$ cat src/rtl/seq_shifter.sv
// seq_shifter: iterative shifter moving one bit per clock between valid/ready handshakes
// Ports:
//   clk       - clock, all state updates on the rising edge
//   rst_n     - synchronous active-low reset
//   in_valid  - request carries a valid operand set
//   in_ready  - block can accept a request (IDLE)
//   din       - operand
//   shamt     - shift amount
//   LR        - direction: 1 = left, 0 = right
//   AL        - 1 = arithmetic right, 0 = logical; ignored for left shifts
//   out_valid - dout holds the final result (DONE)
//   out_ready - consumer accepts the result
//   dout      - working/result register
//   busy      - high in SHIFT or DONE
module seq_shifter #(
    parameter int WIDTH = 8,
    parameter int SHW   = 3
) (
    input  logic             clk,
    input  logic             rst_n,
    input  logic             in_valid,
    output logic             in_ready,
    input  logic [WIDTH-1:0] din,
    input  logic [SHW-1:0]   shamt,
    input  logic             LR,
    input  logic             AL,
    output logic             out_valid,
    input  logic             out_ready,
    output logic [WIDTH-1:0] dout,
    output logic             busy
);
    localparam logic [1:0] IDLE  = 2'd0;
    localparam logic [1:0] SHIFT = 2'd1;
    localparam logic [1:0] DONE  = 2'd2;
    logic [1:0]       state_q, state_d;
    logic [WIDTH-1:0] dout_q, dout_d;
    logic [SHW-1:0]   count_q, count_d;
    logic             dir_q, dir_d;
    logic             arith_q, arith_d;
    assign in_ready  = state_q == IDLE;
    assign out_valid = state_q == DONE;
    assign busy      = state_q != IDLE;
    assign dout      = dout_q;
    always_comb begin
        state_d = state_q;
        dout_d  = dout_q;
        count_d = count_q;
        dir_d   = dir_q;
        arith_d = arith_q;
        case (state_q)
            IDLE: if (in_valid) begin
                dout_d  = din;
                count_d = shamt;
                dir_d   = LR;
                arith_d = AL;
                state_d = shamt == '0 ? DONE : SHIFT;
            end
            SHIFT: begin
                // arith only matters for right shifts; it selects the fill bit
                dout_d  = dir_q ? {dout_q[WIDTH-2:0], 1'b0}
                                : {arith_q & dout_q[WIDTH-1], dout_q[WIDTH-1:1]};
                count_d = count_q - 1'b1;
                state_d = count_q == SHW'(1) ? DONE : SHIFT;
            end
            DONE: state_d = out_ready ? IDLE : DONE;
            default: state_d = IDLE;
        endcase
    end
    always_ff @(posedge clk) begin
        if (!rst_n) begin
            state_q <= IDLE;
            dout_q  <= '0;
            count_q <= '0;
            dir_q   <= 1'b0;
            arith_q <= 1'b0;
        end else begin
            state_q <= state_d;
            dout_q  <= dout_d;
            count_q <= count_d;
            dir_q   <= dir_d;
            arith_q <= arith_d;
        end
    end
endmodule

$ cat config.mk
export PLATFORM = asap7
export DESIGN_NAME = seq_shifter
export DESIGN_NICKNAME = d
export VERILOG_FILES = /design/src/rtl/seq_shifter.sv
export SDC_FILE = /design/constraint.sdc
export NUM_CORES = 1
export LEC_CHECK = 0
export ABC_AREA = 1
export BUFFER_PORTS_ARGS = -buffer_cell BUFx2_ASAP7_75t_R
export CELL_PAD_IN_SITES_DETAIL_PLACEMENT = 0
export CELL_PAD_IN_SITES_GLOBAL_PLACEMENT = 2
export CORE_MARGIN = 1
export CORE_UTILIZATION = 29
export CORNER = TC
export DETAILED_ROUTE_END_ITERATION = 10
export PLACE_DENSITY = 0.77
export SLEW_MARGIN = 20
export SYNTH_ARGS = -nofsm -noshare
export SYNTH_HDL_FRONTEND = slang
export SYNTH_SLANG_ARGS = --single-unit
$ cat constraint.sdc
# times in ps, capacitances in fF
create_clock -name clk -period 220 [get_ports clk]
set_input_delay 44 -clock clk [delete_from_list [all_inputs] [get_ports clk]]
set_output_delay 44 -clock clk [all_outputs]
set_load 1 [all_outputs]
; ---- Word level (Yosys, flattened, before mapping)
; Index checks and enable logic that the tools add are counted.
[totals]
register_bits = 15
latchBits = 0
ramBits = 0
romBits = 0
inputBits = 17
output_inout_bits = 11
memories = 0
[op_classes]
addsub = 1
multipliers = 0
div_mod_pow = 0
n_lt_le_gt_ge = 0
n_eq_ne = 4
shifts = 0
n_mux = 10
n_bitwise = 1
n_reduce_logical = 6
[ops]
columns = cell, n
row1 = $mux 8, 2
row2 = $pmux 8 s2, 1
row3 = $mux 2, 4
row4 = $pmux 2 s3, 1
row5 = $pmux 3 s2, 1
row6 = $reduce_and 2->1, 2
row7 = $reduce_bool 2->1, 2
row8 = $eq 3x1->1 const B, 1
row9 = $logic_not 3->1, 1
row10 = $mux 3, 1
row11 = $sub 3x1->3 const B, 1
row12 = $eq 2x1->1 const B, 1
row13 = $eq 2x2->1 const B, 1
row14 = $logic_not 2->1, 1
row15 = $ne 2x2->1 const B, 1
row16 = $and 1x1->1, 1

; ---- Depth between registers and ports, before layout
; Gate-level depths: netlist of run 1.
[depth]
depth_word = 4
ltp_mapped = 6
depth_no_buf = 5

; ---- Least setup slack after synthesis of run 1
; No wires, ideal clock.
[synth_path]
path_type = reg-to-reg
startpoint = register state_q[0]
endpoint = register count_q[1]
setup_ps = 21.3
arrival_ps = 191.5
required_time_ps = 198.7
slack_ps = 7.1
path_stages_with_launch = 7
synth_period_minus_slack_ps = 212.9
path_cell_list = DFFHQNx1 BUFx12f INVx8 OAI21x1 INVx3 OR2x2 AOI21x1
[synth_between]
elab_chain_len = 3
elab_cells_between_ends = 6
classes_between = 2 x eq/ne / 1 x mux / 3 x reduce/logical
[synth_rtl]
columns = item, line_no
row1 = "start, declared", 35  ; logic [1:0] state_q, state_d;
row2 = "start signal, assigned", 77  ; state_q <= state_d;
row3 = $eq 2x1->1 or $logic_not 2->1 (tied branches), 50  ; case (state_q)
row4 = $reduce_bool 2->1 (no source line) or $ne 2x2->1 (tied branches), --
row5 = $reduce_and 2->1 (no source line), --
row6 = "end signal, assigned", 79  ; count_q <= count_d;
row7 = "end, declared", 37  ; logic [SHW-1:0] count_q, count_d;
; Parallel ways exist; a longest one is shown, timed or not.
; A chain may end at the register's enable or synchronous reset.

; ---- Final worst setup path of run 1
[layout_path]
startpoint = register state_q[0]
endpoint = output out_valid
[layout_between]
elab_chain_len = 1
[layout_rtl]
columns = item, line_no
row1 = $eq 2x2->1, 41  ; assign out_valid = state_q == DONE;
row2 = "end, declared", 27  ; output logic out_valid,
; No other way between the ends.

==> results of run 1 <==
[final timing paths]
| check | to | slack, ps | depth (start not counted) |
|---|---|---|---|
| hold reg to reg | dout[0]$_SDFFE_PN0P_ | 66 | 2 |
| hold / removal | dir_q$_SDFFE_PN0P_ | 18 | 2 |
| setup / recovery | out_valid | -6 | 4 |
| setup reg to reg | dout[6]$_SDFFE_PN0P_ | 3 | 6 |
[cells in the final DEF, fill, tap and decap left out, drive strengths merged]
| cell | n |
|---|---|
| AND2 | 5 |
| BUF | 43 |
| AND3 | 2 |
| AO21 | 14 |
| OA21 | 2 |
| NAND3 | 1 |
| NOR2 | 12 |
| NAND2 | 7 |
| OAI21 | 6 |
| OR4 | 1 |
| XOR2 | 1 |
| OR3 | 5 |
| INV | 19 |
| DFFHQN | 15 |
| AOI21 | 24 |
| OR2 | 5 |
[worst max-delay path: stages (launching register included)]
cell and delay (ps):
DFFHQNx2 67, BUFx3 29, INVx8 11, NOR2x1 10
BUFx2 20
[through the flow]
step	total power, mW	util	setup TNS [ps]	setup WS (ps)
after floorplan	0.186	-	0	7.14
after global placement	0.208	0.382	0	7.19
after detailed placement	0.208	0.382	0	5.77
after CTS	0.270	0.397	-6.19	-3.94
after global routing	0.282	0.402	-21.1	-10.7
final	0.272	0.402	-8.93	-6.33
[report_power, final]
group | total [mW] | internal [mW] | switching [mW] | leakage [nW]
logic | 0.107 | 0.0508 | 0.0557 | 11.3
clock network | 0.0617 | 0.0331 | 0.0286 | 0.512
registers | 0.103 | 0.0943 | 0.00920 | 3.45
[metal layers]
layer | vias up | global-route usage | part of all wire
M5 | 0 | 0.0206 | 0.051
M3 | 52 | 0.0930 | 0.45
M1 | 479 | - | -
M7 | - | 0 | 0
M2 | 594 | 0.105 | 0.40
M6 | 0 | 0 | 0
M4 | 17 | 0.0191 | 0.088
[cell families (layout without fill, tap and decap cells)]
| family | count (synthesis) | in the layout | share of synthesized area |
|---|---|---|---|
| buffers and inverters | 24 | 62 | 0.110 |
| flip-flops | 15 | 15 | 0.301 |
| AO/OA/AOI/OAI | 46 | 46 | 0.339 |
| AND/OR/NAND/NOR | 38 | 38 | 0.239 |
| XOR/XNOR | 1 | 1 | 0.0110 |
[flip-flops by register name (all words and copies together) (netlist names)]
register,count
dout,8
count_q,3
state_q,2
arith_q,1
dir_q,1
[layout make-up]
class / instances / area (um^2) / area share
inverters: 19 / 0.977 / 0.0513
flip-flops and latches: 15 / 4.39 / 0.231
multi-input cells: 85 / 8.62 / 0.453
repair buffers: 39 / 3.16 / 0.166
clock buffers: 4 / 0.423 / 0.0222
well taps: 50 / 1.46 / 0.0766
[what timing repair did]
item	4_1_cts	5_1_grt
setup buffers	3	1
hold buffers	0	0
resized for setup	3	3
gates cloned	0	0
endpoints found under the setup margin	3	6
==> reports/qor.csv, run 1 <==
stage;metric;value;unit
critical_path;worst path required time;176;ps
flow_run;Max Cap Viol;0;
critical_path;CP Capture Type;output port;
place;DP Cell Count;204;
logic_synthesis;Syn Inst Count;124;
drt;average wire per standard cell;1.40;um
drt;M3 WL post-DR;134;um
clocking;Max H-tree Level;1;
place;Placed Area;18.1;um^2
global_routing;first-pass GRT wire length;505;um
sta;RSZ-0062 raised after global routing;yes;
logic_synthesis;mapped cell area;14.5;um^2
finish;Fillers;261;
sta;hold slack;17.7;ps
finish;share of cells above drive strength 1;0.383;
global_routing;GR Util All Layers;0.0488;
place;Detailed Place HPWL;241;um
critical_path;crit path from;state_q[0]$_SDFFE_PN0P_;
logic_synthesis;largest cells by area after synthesis;DFFHQNx1 30%, AOI21x1 19%, AO21x1 8.4%, NOR2x1 7.2%, INVx1 5.1%;
finish;Ant. Diodes;0;
finish;final instance area;19.0;um^2
critical_path;reg2reg start;state_q[0]$_SDFFE_PN0P_;
logic_synthesis;Yosys top cell by area;DFFHQNx1;
sta;Slew headroom;0.664;
logic_synthesis;Yosys cell types;22;
drt;vias;1142;
drt;routed wl M4;26;um
critical_path;crit-path max FO;7;
floorplan;Die H;9.08;um
floorplan;Initial Utilization;0.307;
sta;final worst slack;-6.33;ps
sta;endpoints failing hold;0;
logic_synthesis;commonest cells in the netlist;24 x AOI21x1, 17 x INVx1, 15 x DFFHQNx1;
power_and_ir_drop;Leak;15.2;nW
sta;min Tclk post-route;226;ps
drt;Initial DRC Count;8;
clocking;Clock Latency Late Sink;44;ps
logic_synthesis;top-area cell type share of the netlist area;0.301;
floorplan;core area;47.4;um^2
drt;wl on M2;120;um
sta;max-slew violation total from the final report;0;
worst_hold_path;HP Start;LR;
sta;Max Clk Rate;4.42;GHz
logic_synthesis;Synth warnings;1;
logic_synthesis;average cell area after synthesis;0.117;um^2
finish;Layout area overhead;30.9;%
floorplan;Die ar.;82.4;um^2
sta;worst slew pin tran;108;ps
place;RD Place Congestion;0.493;
clocking;CTS sink cnt;15;
sta;Layout Skew;3.19;ps
power_and_ir_drop;Max VDD drop;2.39;mV
clocking;CTS Buf Count;3;
clocking;Root Driver;BUFx2;
logic_synthesis;flops & latches, synth;15;
critical_path;Critical Path AT;182;ps
drt;DRC errors left;0;
sta;Final setup viols;2;
drt;DR pass1 iterations;3;
finish;Final Net Count;180;
clocking;TritonCTS clock tree;done;
critical_path;Critical Setup Path Class;reg -> out;
outcome;status;complete, but fails checks;
logic_synthesis;sequential share of the synthesized area;0.301;
worst_hold_path;worst hold path type;in -> reg;
finish;Non-Filler Instances;212;
power_and_ir_drop;PwrDens;14300;nW/um^2
global_routing;grt total ovfl;0;
logic_synthesis;Most used DFF post-synth;DFFHQNx1;
floorplan;FP Rows;25;
floorplan;I/O Pins;28;
clocking;maximum clock path buffer count;2;
critical_path;CP startpoint kind;flop;
logic_synthesis;Async SR Flop Fraction;0;
global_routing;vias in the first global route;1185;
logic_synthesis;syn nets;141;
drt;antenna viol nets, final;0;
outcome;violated checks;negative setup slack;
global_routing;largest net degree at the start of global routing;16;
drt;DR vias/cell;5.39;
drt;drt total wl;297;um
floorplan;Die X;9.08;um
sta;period utilization;1.03;
clocking;Clock Pin Slew Worst Setup and Hold Paths;30;ps
logic_synthesis;top-count cell post-synth;AOI21x1;
place;number of I/O port buffers;27;
No activity file was read; power rests on OpenSTA's default activity.
==> inputs of run 2 (changes only) <==
--- a/config.mk
+++ b/config.mk
@@ -13,7 +13,7 @@
 export CORE_UTILIZATION = 29
 export CORNER = TC
 export DETAILED_ROUTE_END_ITERATION = 10
-export PLACE_DENSITY = 0.77
+export PLACE_DENSITY = 0.8
 export SLEW_MARGIN = 20
 export SYNTH_ARGS = -nofsm -noshare
 export SYNTH_HDL_FRONTEND = slang
==> run 2 against run 1 <==
Against the previous run: critical endpoint is now in_ready; largest cell class unchanged; utilization increased by 1.4 points; sequential share of layout area decreased by 0.79 points; hold slack improved by 2.0 ps; highest routed layer unchanged; sequential power about the same; design area increased by 3.5%; the flow still finishes with violations (negative setup slack); maximum frequency increased by 1.5%; register-to-register slack improved by 5 ps; flip-flop and latch count unchanged.
==> reports/qor.csv, run 2 (synthesized netlist as in run 1, its figures left out) <==
stage;metric;value;unit;change
floorplan;Die ar.;82.4;um^2;unchanged
global_routing;GR Util All Layers;0.0492;;+0.000382
worst_hold_path;worst hold path type;in -> reg;;
sta;Final setup viols;1;;-1
finish;leading cell types in the layout, fill and taps excluded;29 x BUFx2, 24 x AOI21x1, 15 x INVx1, 15 x BUFx3;;
worst_hold_path;HP Start;din[1];;
finish;Layout area overhead;35.5;%;
global_routing;first-pass GRT wire length;498;um;-1.4%
floorplan;Die H;9.08;um;unchanged
drt;M3 WL post-DR;149;um;+11%
global_routing;Top Usage Layer GRT;M2;;
power_and_ir_drop;Flop pwr share;0.394;;+0.013
critical_path;Critical Setup Path Class;reg -> out;;
power_and_ir_drop;Int Power;169;uW;-4.9%
finish;Largest register FFs;8;;unchanged
floorplan;Initial Utilization;0.307;;unchanged
finish;Seq. cell area;4.39;um^2;unchanged
global_routing;vias in the first global route;1157;;-2.4%
place;dpl ws;4.90;ps;-0.873 ps
drt;wl on M2;120;um;unchanged
finish;Fillers;263;;+0.77%
outcome;violated checks;negative setup slack;;
drt;average wire per standard cell;1.43;um;+1.8%
critical_path;reg2reg start;state_q[0]$_SDFFE_PN0P_;;
power_and_ir_drop;Sw Share;0.359;;+0.0144
critical_path;Critical Path AT;179;ps;-3 ps
sta;worst slew pin tran;107;ps;-0.751 ps
clocking;TritonCTS clock tree;done;;
power_and_ir_drop;Comb pwr share;0.435;;+0.043
sta;max-slew violation total from the final report;0;;unchanged
critical_path;worst reg-to-reg setup slack;8;ps;+5 ps
critical_path;CP startpoint kind;flop;;
sta;hold slack;19.8;ps;+2.04 ps
finish;fin util;0.416;;+0.0142
finish;commonest non-fill, non-tap cell in the layout;BUFx2;;
power_and_ir_drop;Max VDD drop;2.53;mV;+6.0%
sta;Slew headroom;0.666;;+0.00234
outcome;status;complete, but fails checks;;
sta;endpoints failing hold;0;;unchanged
clocking;CTS Buf Count;3;;unchanged
flow_run;Max Cap Viol;0;;unchanged
critical_path;worst path required time;176;ps;about the same
finish;share of cells above drive strength 1;0.423;;+0.0399
critical_path;crit-path max FO;3;;-4
critical_path;CP Capture Type;output port;;
floorplan;core area;47.4;um^2;unchanged
finish;Ant. Diodes;0;;unchanged
global_routing;largest net degree at the start of global routing;15;;-1
power_and_ir_drop;share of power burned in the clock network;0.171;;-0.056
floorplan;FP Rows;25;;unchanged
drt;routed wl M4;30;um;+15%
power_and_ir_drop;Leak;16.3;nW;+6.9%
place;number of I/O port buffers;27;;unchanged
drt;Initial DRC Count;15;;+7
power_and_ir_drop;PwrDens;13400;nW/um^2;-6.1%
power_and_ir_drop;Switch Pwr;94.8;uW;+1.3%
clocking;Root Driver;BUFx2;;
drt;vias;1156;;+1.2%
clocking;cts hold-fix bufs;0;;unchanged
global_routing;grt M2 use;0.102;;-0.00305
global_routing;grt total ovfl;0;;unchanged
sta;final worst slack;-2.94;ps;+3.39 ps
clocking;Clock Latency Late Sink;43;ps;about the same
floorplan;I/O Pins;28;;unchanged
sta;Layout Skew;2.82;ps;-0.367 ps
sta;RSZ-0062 raised after global routing;yes;;
floorplan;Die X;9.08;um;unchanged
drt;DR vias/cell;5.30;;-1.6%
clocking;Clock Pin Slew Worst Setup and Hold Paths;28;ps;-2 ps
drt;drt total wl;311;um;+4.7%
place;RD Place Congestion;0.484;;-1.8%
finish;multi-input logic area;8.73;um^2;+1.4%
sta;Max Clk Rate;4.49;GHz;+1.5%
critical_path;crit path from;state_q[0]$_SDFFE_PN0P_;;
sta;setup TNS;-2.94;ps;+5.99 ps
global_routing;M3 Use GR;0.0970;;+0.00399
place;Detailed Place HPWL;240;um;-0.46%
clocking;CTS sink cnt;15;;unchanged
drt;DRC errors left;0;;unchanged
clocking;Max H-tree Level;1;;unchanged
drt;antenna viol nets, final;0;;unchanged
drt;DR pass1 iterations;2;;-1
sta;period utilization;1.01;;-0.0154
global_routing;M4 GRT Util;0.0212;;+0.00207
finish;Final Net Count;186;;+3.3%
sta;min Tclk post-route;223;ps;-3.39 ps
clocking;maximum clock path buffer count;2;;unchanged
-- run 2: cell types whose count changed in the layout (fill, tap and decap cells not counted) --
cell,before,now
BUFx10,1,0
BUFx2,28,29
BUFx3,12,15
BUFx4f,0,1
BUFx6f,2,4
INVx1,16,15
INVx2,1,2
NAND2x1,6,5
NAND2x2,1,2
NOR2x1,11,10
NOR2x2,1,2
-- run 2: final timing paths --
check,cells past startpoint,endpoint
worst max-delay path,4,in_ready
worst min-delay path,3,dout[1]$_SDFFE_PN0P_
worst max register to register,8,dir_q$_SDFFE_PN0P_
worst min register to register,2,dout[1]$_SDFFE_PN0P_
-- run 2: worst max-delay path: stages, from the launching register on --
cell and delay, ps:
DFFHQNx2 70, BUFx6f 25, NAND2x2 13, INVx2 9
BUFx3 18
-- run 2: power groups by stage --
stage | Combinational, mW | Sequential [mW] | Clock, mW
2_1_floorplan | 0.0794 | 0.106 | 0
3_3_place_gp | 0.100 | 0.108 | 0
3_5_place_dp | 0.101 | 0.108 | 0
4_1_cts | 0.111 | 0.104 | 0.0468
5_1_grt | 0.121 | 0.105 | 0.0492
6_report | 0.115 | 0.104 | 0.0453
-- run 2: final cells by class --
type,instances,share of cell area
clock buffer,4,0.0148
inverter,19,0.0503
multi-input combinational,85,0.443
sequential,15,0.223
tap,50,0.0740
timing repair buffer,45,0.195
-- run 2: through the flow --
stage / cell area [um^2] / power, mW / cells
global placement: 18.2 / 0.209 / 205
finish: 19.7 / 0.264 / 218
floorplan: 14.5 / 0.186 / 124
detailed placement: 18.2 / 0.210 / 205
CTS: 19.2 / 0.262 / 215
global route: 19.7 / 0.274 / 218
-- run 2: routing by layer --
layer  share of wire  up-vias
M7                 0        -
M6                 0        0
M5             0.035        0
M4             0.096       14
M3              0.48       57
M2              0.39      594
M1                 -      491
-- run 2: timing repair --
action / CTS / global route
pin swaps: 1 / 2
gates resized for setup: 9 / 5
cloned: 0 / 1
setup endpoints to repair: 3 / 11
setup buffers: 6 / 2
==> inputs of run 3 (changes only) <==
--- a/config.mk
+++ b/config.mk
@@ -5,7 +5,7 @@
 export SDC_FILE = /design/constraint.sdc
 export NUM_CORES = 1
 export LEC_CHECK = 0
-export ABC_AREA = 1
+export ABC_AREA = 0
 export BUFFER_PORTS_ARGS = -buffer_cell BUFx2_ASAP7_75t_R
 export CELL_PAD_IN_SITES_DETAIL_PLACEMENT = 0
 export CELL_PAD_IN_SITES_GLOBAL_PLACEMENT = 2
@@ -13,7 +13,7 @@
 export CORE_UTILIZATION = 29
 export CORNER = TC
 export DETAILED_ROUTE_END_ITERATION = 10
-export PLACE_DENSITY = 0.8
+export PLACE_DENSITY = 0.81
 export SLEW_MARGIN = 20
 export SYNTH_ARGS = -nofsm -noshare
 export SYNTH_HDL_FRONTEND = slang
==> run 3 against run 2 <==
Against the previous run: the flow still finishes with violations (negative setup slack); non-clock buffer count shrank 10; synthesized cell count is 18% lower; register-to-register slack got worse by 4 ps; maximum frequency is 1.3% higher; sequential share of layout area up 4.1 points; worst setup slack improved by 2.8 ps; synthesized area fell by 13%; first-iteration DRC count grew 87%; global-route usage rose by 0.057 points; hold slack better by 9.5 ps; utilization decreased by 2.3 points.
==> reports/qor.csv, run 3 <==
stage;metric;value;unit;change
drt;average wire per standard cell;1.55;um;+9.0%
logic_synthesis;Syn Inst Count;102;;-18%
global_routing;GR Util All Layers;0.0498;;+0.000569
critical_path;Critical Setup Path Class;reg -> out;;
finish;Ant. Diodes;0;;unchanged
clocking;Clock Pin Slew Worst Setup and Hold Paths;29;ps;about the same
logic_synthesis;mapped cell area;12.6;um^2;-13%
finish;Largest register FFs;8;;unchanged
outcome;violated checks;negative setup slack;;
clocking;Clock Latency Late Sink;44;ps;about the same
finish;Non-Filler Instances;184;;-16%
drt;DRC errors left;0;;unchanged
global_routing;largest net degree at the start of global routing;18;;+3
floorplan;FP Rows;24;;-4.0%
finish;fin util;0.393;;-0.0228
sta;worst slew pin tran;53.8;ps;-53.0 ps
finish;Seq. cell area;4.39;um^2;unchanged
logic_synthesis;largest cells by area after synthesis;DFFHQNx1 35%, OA211x2 11%, AO21x1 6.3%, AO221x1 5.8%, INVx1 4.9%;;
global_routing;vias in the first global route;1067;;-7.8%
power_and_ir_drop;overall power;222;uW;-16%
global_routing;first-pass GRT wire length;469;um;-5.8%
finish;multi-input logic area;6.81;um^2;-22%
outcome;status;complete, but fails checks;;
critical_path;CP startpoint kind;flop;;
sta;RSZ-0062 raised after global routing;yes;;
floorplan;Die X;8.59;um;-5.4%
sta;Layout Skew;3.42;ps;+0.596 ps
flow_run;Max Cap Viol;0;;unchanged
logic_synthesis;flops & latches, synth;15;;unchanged
power_and_ir_drop;PwrDens;13300;nW/um^2;-0.67%
clocking;Root Driver;BUFx2;;
place;Detailed Place HPWL;215;um;-10%
logic_synthesis;Most used DFF post-synth;DFFHQNx1;;
logic_synthesis;Async SR Flop Fraction;0;;unchanged
logic_synthesis;syn nets;119;;-16%
sta;period utilization;1.00;;-0.0125
finish;Final Net Count;154;;-17%
critical_path;Critical Path AT;176;ps;-3 ps
worst_hold_path;worst hold path type;in -> reg;;
logic_synthesis;top-area cell type share of the netlist area;0.348;;+0.0467
drt;DR pass1 iterations;3;;+1
sta;min Tclk post-route;220;ps;-2.76 ps
finish;Layout area overhead;32.2;%;
floorplan;Initial Utilization;0.297;;-0.00957
drt;DR vias/cell;5.91;;+12%
floorplan;Die H;8.59;um;-5.4%
power_and_ir_drop;Max VDD drop;1.92;mV;-24%
clocking;CTS Buf Count;3;;unchanged
finish;leading cell types in the layout, fill and taps excluded;29 x BUFx2, 14 x INVx1, 14 x DFFHQNx1, 12 x OA211x2, 9 x AO21x1;;
logic_synthesis;Synth warnings;1;;unchanged
drt;drt total wl;286;um;-8.0%
place;number of I/O port buffers;27;;unchanged
clocking;Max H-tree Level;1;;unchanged
sta;final worst slack;-0.180;ps;+2.76 ps
clocking;CTS sink cnt;15;;unchanged
place;DP Cell Count;176;;-14%
finish;share of cells above drive strength 1;0.493;;+0.0700
sta;Final setup viols;1;;unchanged
critical_path;crit-path max FO;5;;+2
sta;endpoints failing hold;0;;unchanged
critical_path;worst path required time;176;ps;about the same
sta;max-slew violation total from the final report;0;;unchanged
floorplan;I/O Pins;28;;unchanged
clocking;maximum clock path buffer count;2;;unchanged
logic_synthesis;sequential share of the synthesized area;0.348;;+0.0467
critical_path;CP Capture Type;output port;;
logic_synthesis;average cell area after synthesis;0.123;um^2;+5.2%
power_and_ir_drop;Leak;14.0;nW;-14%
floorplan;core area;42.3;um^2;-11%
sta;Slew headroom;0.832;;+0.166
finish;commonest non-fill, non-tap cell in the layout;BUFx2;;
drt;Initial DRC Count;28;;+13
global_routing;grt total ovfl;0;;unchanged
drt;antenna viol nets, final;0;;unchanged
clocking;TritonCTS clock tree;done;;
sta;Max Clk Rate;4.54;GHz;+1.3%
logic_synthesis;Yosys cell types;25;;+14%
logic_synthesis;commonest cells in the netlist;15 x DFFHQNx1, 14 x INVx1, 12 x OA211x2;;
clocking;cts hold-fix bufs;0;;unchanged
drt;vias;1088;;-5.9%
floorplan;Die ar.;73.7;um^2;-11%
place;RD Place Congestion;0.487;;+0.60%
finish;Fillers;236;;-10%
logic_synthesis;Yosys top cell by area;DFFHQNx1;;
logic_synthesis;top-count cell post-synth;DFFHQNx1;;
-- run 3: changes by cell type in the layout (fill, tap and decap cells not counted), sizes merged, moves of 2 or more --
cell	delta
AO32	+4
INV	-2
OR2	-4
OA21	+2
AO221	+5
OA211	+12
BUF	-10
AOI21	-24
OAI21	-5
AO21	-4
NOR2	-6
AND4	+2
AND2	-2
-- run 3: path summary, 6_finish.rpt --
kind | depth (start not counted) | start | slack [ps] | end
worst max-delay path | 3 | state_q[1]$_SDFFE_PN0P_ | -0.2 | in_ready
worst min-delay path | 2 | LR | 29 | dir_q$_SDFFE_PN0P_
worst max register to register | 5 | state_q[1]$_SDFFE_PN0P_ | 5 | dout[5]$_SDFFE_PN0P_
worst min register to register | 2 | count_q[2]$_SDFFE_PN0P_ | 73 | count_q[2]$_SDFFE_PN0P_
-- run 3: layer usage --
layer,wire length [um],global-route usage
M2,123,0.112
M3,132,0.0928
M4,22,0.0181
M5,9,0.0190
M6,0,0
M7,0,0
-- run 3: layout make-up --
class / instances / area share
Multi-Input combinational cell: 65 / 0.409
Sequential cell: 15 / 0.264
Timing Repair Buffer: 35 / 0.174
Tap cell: 48 / 0.0841
Inverter: 17 / 0.0508
Clock buffer: 4 / 0.0175
-- run 3: power by group --
part / switching (mW) / internal [mW]
sequential: 0.00642 / 0.0929
combinational: 0.0349 / 0.0423
clock: 0.0267 / 0.0185
total: 0.0680 / 0.154
-- run 3: worst max-delay path, cell delays in order, from the launching register on --
cell and delay [ps]:
DFFHQNx2 80, NAND2x2 25, INVx4 10, BUFx6f 16
-- run 3: metrics by stage --
stage | cell area, um^2 | TNS [ps] | hold WS, ps | setup WS, ps
5_1_grt | 16.6 | -14.6 | 26.1 | -5.91
3_3_place_gp | 15.8 | 0 | 73.2 | 7.37
3_5_place_dp | 15.8 | 0 | 72.9 | 5.09
6_report | 16.6 | -0.180 | 29.3 | -0.180
2_1_floorplan | 12.6 | 0 | 63.4 | 17.4
4_1_cts | 16.5 | -0.307 | 27.9 | -0.307
-- run 3: cell families (layout without fill, tap and decap cells) --
group	after synthesis	in the layout	share of synthesized area
compound gates	36	36	0.319
simple gates	28	28	0.210
buf+inv	22	56	0.111
flops	15	15	0.348
xor+xnor	1	1	0.0127
-- run 3: timing repair --
| item | in CTS | in global routing |
|---|---|---|
| pin swaps | 1 | 0 |
| endpoints found under the setup margin | 3 | 5 |
| gates resized for setup | 3 | 4 |
| setup buffers | 4 | 0 |
